$ cat src/rtl/bcd_updown_counter.sv
// Multi-digit packed-BCD up/down counter with clear, validated parallel load,
// wrap-or-saturate range handling and registered single-cycle event pulses.
module bcd_updown_counter #(
  parameter int DIGITS   = 4,
  parameter bit SATURATE = 1'b0
) (
  input  logic                clk,
  input  logic                rst,
  input  logic                inc,
  input  logic                dec,
  input  logic                clear,
  input  logic                load,
  input  logic [4*DIGITS-1:0] load_value,
  output logic [4*DIGITS-1:0] count,
  output logic                overflow,
  output logic                underflow,
  output logic                load_error,
  output logic                at_zero
);

  localparam int W = 4 * DIGITS;

  logic [W-1:0] inc_value;
  logic [W-1:0] dec_value;
  logic [W-1:0] count_next;
  logic         carry_out;
  logic         borrow_out;
  logic         load_ok;
  logic         overflow_next;
  logic         underflow_next;
  logic         load_error_next;

  // Digit-serial carry and borrow chains; a surviving carry/borrow marks all-9s/all-0s.
  always_comb begin
    logic       carry;
    logic       borrow;
    logic [3:0] digit;
    logic [3:0] ld_digit;
    carry     = 1'b1;
    borrow    = 1'b1;
    load_ok   = 1'b1;
    digit     = '0;
    ld_digit  = '0;
    inc_value = '0;
    dec_value = '0;
    for (int k = 0; k < DIGITS; k++) begin
      digit = count[4*k +: 4];
      if (carry && digit == 4'd9) begin
        inc_value[4*k +: 4] = 4'd0;
      end else if (carry) begin
        inc_value[4*k +: 4] = digit + 4'd1;
        carry = 1'b0;
      end else begin
        inc_value[4*k +: 4] = digit;
      end
      if (borrow && digit == 4'd0) begin
        dec_value[4*k +: 4] = 4'd9;
      end else if (borrow) begin
        dec_value[4*k +: 4] = digit - 4'd1;
        borrow = 1'b0;
      end else begin
        dec_value[4*k +: 4] = digit;
      end
      ld_digit = load_value[4*k +: 4];
      if (ld_digit > 4'd9) load_ok = 1'b0;
    end
    carry_out  = carry;
    borrow_out = borrow;
  end

  // Wrapping falls out of the chains themselves; saturation just holds the value.
  always_comb begin
    count_next      = count;
    overflow_next   = 1'b0;
    underflow_next  = 1'b0;
    load_error_next = 1'b0;
    if (clear) begin
      count_next = '0;
    end else if (load) begin
      if (load_ok) count_next = load_value;
      else         load_error_next = 1'b1;
    end else if (inc && !dec) begin
      overflow_next = carry_out;
      if (!(carry_out && SATURATE)) count_next = inc_value;
    end else if (dec && !inc) begin
      underflow_next = borrow_out;
      if (!(borrow_out && SATURATE)) count_next = dec_value;
    end
  end

  always_ff @(posedge clk or posedge rst) begin
    if (rst) begin
      count      <= '0;
      overflow   <= 1'b0;
      underflow  <= 1'b0;
      load_error <= 1'b0;
    end else begin
      count      <= count_next;
      overflow   <= overflow_next;
      underflow  <= underflow_next;
      load_error <= load_error_next;
    end
  end

  assign at_zero = (count == '0);

endmodule

$ cat config.mk
export PLATFORM = asap7
export DESIGN_NAME = bcd_updown_counter
export DESIGN_NICKNAME = d
export VERILOG_FILES = /design/src/rtl/bcd_updown_counter.sv
export SDC_FILE = /design/constraint.sdc
export NUM_CORES = 1
export LEC_CHECK = 0
export BUFFER_PORTS_ARGS = -buffer_cell BUFx3_ASAP7_75t_R
export CORE_MARGIN = 0.5
export CORE_UTILIZATION = 56
export CORNER = WC
export DETAILED_ROUTE_END_ITERATION = 8
export GPL_TIMING_DRIVEN = 0
export PLACE_DENSITY = 0.82
export SYNTH_ARGS = -nofsm -noshare
export SYNTH_HDL_FRONTEND = slang
export SYNTH_SLANG_ARGS = --single-unit
$ cat constraint.sdc
# times in ps, capacitances in fF
create_clock -name clk -period 555 [get_ports clk]
set_clock_uncertainty 20 [all_clocks]
set_input_delay 27.75 -clock clk [delete_from_list [all_inputs] [get_ports clk]]
set_output_delay 27.75 -clock clk [all_outputs]
set_load 2 [all_outputs]
==> results of run 1 <==
[final timing paths]
kind,startpoint,to
max,count[1]$_DFFE_PP0P_,count[13]$_DFFE_PP0P_
min,clear,count[14]$_DFFE_PP0P_
max reg2reg,count[1]$_DFFE_PP0P_,count[13]$_DFFE_PP0P_
min reg2reg,count[3]$_DFFE_PP0P_,count[3]$_DFFE_PP0P_
max in group asynchronous,rst,count[6]$_DFFE_PP0P_
min in group asynchronous,rst,load_error$_DFF_PP0_
[kinds of logic after synthesis]
family          Yosys count  share of synthesized area
buf+inv                  44                      0.104
simple gates             73                      0.261
xor+xnor                 10                     0.0622
other cells               1                    0.00170
flops                    19                      0.279
compound gates           67                      0.291
[routing by layer]
layer	track usage	part of all wire	vias up
M7	0	0	-
M6	0	0	0
M5	0.0252	0.029	0
M4	0.0184	0.12	28
M3	0.258	0.49	204
M2	0.305	0.36	1210
M1	-	-	893
[state kept, by name, summed over array words and instances (netlist names)]
name / count
load_error: 1
underflow: 1
overflow: 1
count: 16
[critical path: stages (launching register included)]
cell and delay, ps:
DFFASRHQNx1 109, BUFx12f 39, INVx8 11, OR4x1 86, OR4x1 64, OA211x2 68
NOR2x1 38, OA22x2 43
[layout by cell type (no fill, tap or decap)]
master	instances
BUFx3	40
BUFx2	29
INVx1	26
OA21x2	20
DFFASRHQNx1	19
TIEHIx1	19
OR3x1	16
AO21x1	14
NAND2x1	12
AND2x2	9
NOR2x1	8
AND4x1	8
AND3x1	8
XNOR2x2	7
AO32x1	7
AO221x1	6
OR4x1	5
AO22x1	5
OA211x2	5
XOR2x2	3
INVx2	3
OA22x2	3
AOI21x1	3
OAI21x1	3
OR2x2	3
BUFx12f	1
AND4x2	1
INVx8	1
OR5x1	1
OA222x2	1
NOR3x1	1
AND5x1	1
[layout make-up]
cell class,instances,area (um2)
Fill cell,261,10.8
Tie cell,19,0.831
Sequential cell,19,7.20
Tap cell,48,1.40
Inverter,30,1.46
Multi-Input combinational cell,150,15.8
Timing Repair Buffer,52,4.36
Clock buffer,4,0.292
Buffer,14,1.22
[through the flow]
stage | cells | setup WS, ps | util | hold slack [ps]
6_report | 336 | 54.2 | 0.752 | 1.23
5_1_grt | 336 | 43.5 | 0.752 | 0.261
2_1_floorplan | 232 | 83.8 | - | 9.67
4_1_cts | 336 | 58.7 | 0.752 | 1.70
3_3_place_gp | 319 | 64.7 | 0.723 | 46.2
3_5_place_dp | 319 | 62.1 | 0.723 | 46.4
[what timing repair did]
item,in CTS,in global routing
setup buffers,0,0
endpoints found under the hold margin,29,0
hold buffers,13,0
resized for setup,0,0
[report_power, final]
part           leakage, nW  switching, mW  internal [mW]
Sequential            42.3        0.00528         0.0309
Clock                 3.77         0.0104        0.00573
Combinational          294         0.0350         0.0391
Total                  340         0.0506         0.0758
==> results.json, run 1 <==
{
  "wl_m2_um": 211,
  "tns_ps": 0,
  "cts_max_path_buffers": 2,
  "rsz0062_at_grt": "false",
  "critical_path_class": "flop to flop",
  "fin_crit_sh": 0.902,
  "worst_pin_slew_ps": 263,
  "power_per_cell_area_mw_per_mm2": 3890,
  "syn_inst": 214,
  "cts.sinks": 19,
  "async_reset_ff_frac": 1.00,
  "grt_overflow_total": 0,
  "drive_gt1_frac": 0.438,
  "vias": 2335,
  "synth_most_common_cell": "INVx1",
  "dp.final_hpwl_um": 431,
  "htreeDepth": 1,
  "r2r_cells": 7,
  "ys_seq_area_frac": 0.279,
  "max-slew-margin-rel": 0.178,
  "finalSetupViolations": 0,
  "place_congestion": 0.515,
  "fin_total_pwr_uw": 127,
  "cts-root-buf": "BUFx2",
  "grt_first_pass_wirelength_um": 954,
  "die_w_um": 7.78,
  "r2r_slack_ps": 54,
  "ys_ff_latch": 19,
  "dr.pass1.iters": 3,
  "cp-start-kind": "flop",
  "grt_pass1_vias": 2182,
  "syn-cell-area_um2": 25.8,
  "post_drt_wl_per_cell_um": 1.73,
  "min_period_ps": 501,
  "hold-path-cell-count": 4,
  "worstSetupEndpointType": "flop",
  "drc": 0,
  "dr.first_iter.drc_count": 52,
  "yosysWarnings": 1,
  "cts_buffers": 3,
  "drt-total-wl_um": 582,
  "coreArea_um2": 43.4,
  "critPathMaxFanout": 8,
  "rows": 24,
  "ioPinCount": 42,
  "worstHoldPathType": "primary input to flop",
  "die-area_um2": 60.6,
  "fmax_mhz": 2000,
  "path_clk_slew_ps": 56,
  "power.leakage_nw": 340,
  "syn_to_final_growth_pct": 26.5,
  "start_util": 0.594,
  "status": "completed",
  "fin_area_um2": 32.6,
  "synth_top_cell_by_area": "DFFASRHQNx1",
  "route.m3.wl_um": 284,
  "viasPerCell": 6.95,
  "grt_max_degree": 20,
  "track_usage": 0.126,
  "synthTopCellsByCount": "INVx1, OA21x2, DFFASRHQNx1, OR3x1, AO21x1",
  "insertion_delay_ps": 69,
  "ys_types": 32,
  "synth_area_leaders": "DFFASRHQNx1, OA21x2, OR3x1",
  "io_buffers": 39,
  "vdd_ir_drop_max_v": 0.000966,
  "placed_area_um2": 31.4,
  "tritoncts": "built",
  "detail-route-antenna-nets": 0,
  "synth.avg_cell_area_um2": 0.120,
  "n_antenna_cell": 0,
  "worstPathRequired_ps": 586,
  "hold_viol_final": 0,
  "wl_m4_um": 69,
  "yosysTopAreaCellShare": 0.279,
  "drv_cap": 0,
  "fin_nets": 311,
  "slew_violations": 0,
  "ys.flop_type": "DFFASRHQNx1",
  "die_h_um": 7.78,
  "arrival_ps": 531
}
Power figures use the tool's default switching activity.
==> run 2, diff against run 1 <==
Settings changed: CORE_ASPECT_RATIO from default to 1.2, GPL_ROUTABILITY_DRIVEN from default to 0.
==> run 2 against run 1 <==
  * Fmax grew 0.79%
  * First-iteration DRC count rose by 37%
  * Die area up 0.10%
  * Non-clock buffer count increased by 1
  * Sequential cell count unchanged
  * Count of clock-buffer cells in the layout unchanged
  * Final cell count up 2.1%
  * Critical path type unchanged
  * Largest cell class unchanged
==> results.json, run 2 (synthesis results as in run 1) <==
{
  "status": "completed",
  "placed_area_um2": 31.6,
  "insertion_delay_ps": 69,
  "start_util": 0.579,
  "htreeDepth": 1,
  "cts-root-buf": "BUFx2",
  "regMostFlops": "count",
  "drive_gt1_frac": 0.439,
  "drc": 0,
  "worst_pin_slew_ps": 260,
  "largest_reg_flops": 16,
  "track_usage": 0.127,
  "drt-total-wl_um": 583,
  "io_buffers": 39,
  "cts_max_path_buffers": 2,
  "wl_m4_um": 58,
  "worstPathRequired_ps": 579,
  "worstSetupEndpointType": "flop",
  "timing.rr.start": "count[5]$_DFFE_PP0P_",
  "comb_power_share": 0.590,
  "post_drt_wl_per_cell_um": 1.70,
  "tns_ps": 0,
  "fmax_mhz": 2010,
  "fin_nets": 312,
  "critPathMaxFanout": 7,
  "reg2reg_to": "count[13]$_DFFE_PP0P_",
  "hold_end": "count[14]$_DFFE_PP0P_",
  "cp_num_buf_inv": 1,
  "coreArea_um2": 44.5,
  "hold-path-cell-count": 4,
  "cpLargestDelayFamily": "simple AND/OR/NAND/NOR gates",
  "postCtsSetupRepairBufs": 0,
  "crit_path_max_incr_delay_ps": 136,
  "final_common_cell": "BUFx3",
  "die_h_um": 8.43,
  "finalSetupViolations": 0,
  "hold_viol_final": 0,
  "slowest_stage": "DFFASRHQNx1",
  "grt_max_degree": 20,
  "min_period_ps": 497,
  "power.leakage_nw": 341,
  "arrival_ps": 521,
  "seqPwrFrac": 0.287,
  "dp.cells": 325,
  "ioPinCount": 42,
  "power_switching_uw": 50.3,
  "cts_buffers": 3,
  "r2r_cells": 6,
  "rows": 27,
  "grt_overflow_total": 0,
  "final_cells": 343,
  "dr.pass1.iters": 4,
  "min_from": "clear",
  "die-area_um2": 60.7,
  "final_cell_mix": "BUFx3, BUFx2, INVx1",
  "power_per_cell_area_mw_per_mm2": 3850,
  "dr.first_iter.drc_count": 71,
  "vdd_ir_drop_max_v": 0.000810,
  "cpMostUsedCell": "OR4x1",
  "critical_path_class": "flop to flop",
  "wl_m2_um": 198,
  "p_int_uw": 75.9,
  "detail-route-antenna-nets": 0,
  "slew_violations": 0,
  "max-slew-margin-rel": 0.186,
  "path_clk_slew_ps": 52,
  "holdWs_ps": 3.49,
  "r2r_slack_ps": 58,
  "grt_first_pass_wirelength_um": 945,
  "drv_cap": 0,
  "dp.final_hpwl_um": 438,
  "cp-start-kind": "flop",
  "path_cells": "INVx2, OR4x1, OR4x1, OA211x2, NOR2x1, OA22x2",
  "die_w_um": 7.19,
  "fin_crit_sh": 0.895,
  "route.m3.wl_um": 301,
  "syn_to_final_growth_pct": 27.5,
  "vias": 2357,
  "worstHoldPathType": "primary input to flop",
  "dr.max_layer_used": "M5",
  "tritoncts": "built",
  "cts.sinks": 19,
  "rsz0062_at_grt": "false",
  "n_antenna_cell": 0,
  "grt_pass1_vias": 2150,
  "clockPowerShare": 0.123,
  "fin_area_um2": 32.9,
  "viasPerCell": 6.87,
  "switching_share": 0.398
}
## run 2: repair_timing
item | 4_1_cts | 5_1_grt
gates resized for setup | 0 | 0
hold buffers | 13 | 1
endpoints found under the hold margin | 29 | 1
## run 2: area by class of cell
type | count | area [um2]
Multi-Input combinational cell | 150 | 15.8
Fill cell | 268 | 11.6
Sequential cell | 19 | 7.20
Timing Repair Buffer | 53 | 4.43
Tap cell | 54 | 1.57
Inverter | 30 | 1.46
Buffer | 14 | 1.22
Tie cell | 19 | 0.831
Clock buffer | 4 | 0.292
## run 2: how the worst max path moves through the flow
stage                         start  depth (start not counted)                     to  slack, ps
5_1_grt        count[5]$_DFFE_PP0P_                          6  count[13]$_DFFE_PP0P_         49
2_1_floorplan  count[5]$_DFFE_PP0P_                          6  count[13]$_DFFE_PP0P_         84
3_5_place_dp   count[1]$_DFFE_PP0P_                          7  count[13]$_DFFE_PP0P_         65
3_3_place_gp   count[1]$_DFFE_PP0P_                          7  count[13]$_DFFE_PP0P_         66
4_1_cts        count[1]$_DFFE_PP0P_                          7  count[13]$_DFFE_PP0P_         62
6_report       count[5]$_DFFE_PP0P_                          6  count[13]$_DFFE_PP0P_         58
## run 2: power by group through the flow
stage | clock (mW) | sequential, mW | combinational (mW)
3_5_place_dp | 0 | 0.0371 | 0.0728
2_1_floorplan | 0 | 0.0361 | 0.0575
5_1_grt | 0.0166 | 0.0367 | 0.0777
3_3_place_gp | 0 | 0.0370 | 0.0725
6_report | 0.0156 | 0.0363 | 0.0746
4_1_cts | 0.0158 | 0.0363 | 0.0742
## run 2: per-stage QoR
stage / total power, mW / util / setup slack (ps)
after global routing: 0.131 / 0.739 / 49.2
after CTS: 0.126 / 0.737 / 61.6
after detailed placement: 0.110 / 0.709 / 64.7
final: 0.127 / 0.739 / 58.1
after floorplan: 0.0936 / - / 83.8
after global placement: 0.110 / 0.709 / 65.8
## run 2: metal layers
metal / track usage / vias up
M7: 0 / -
M6: 0 / 0
M5: 0.0440 / 0
M4: 0.0184 / 29
M3: 0.268 / 175
M2: 0.285 / 1258
M1: - / 895
## run 2: worst register-to-register path, stage delays in order, from the launching register on
cell and delay (ps):
DFFASRHQNx1 136, INVx2 29, OR4x1 79, OR4x1 61, OA211x2 67, NOR2x1 39, OA22x2 43
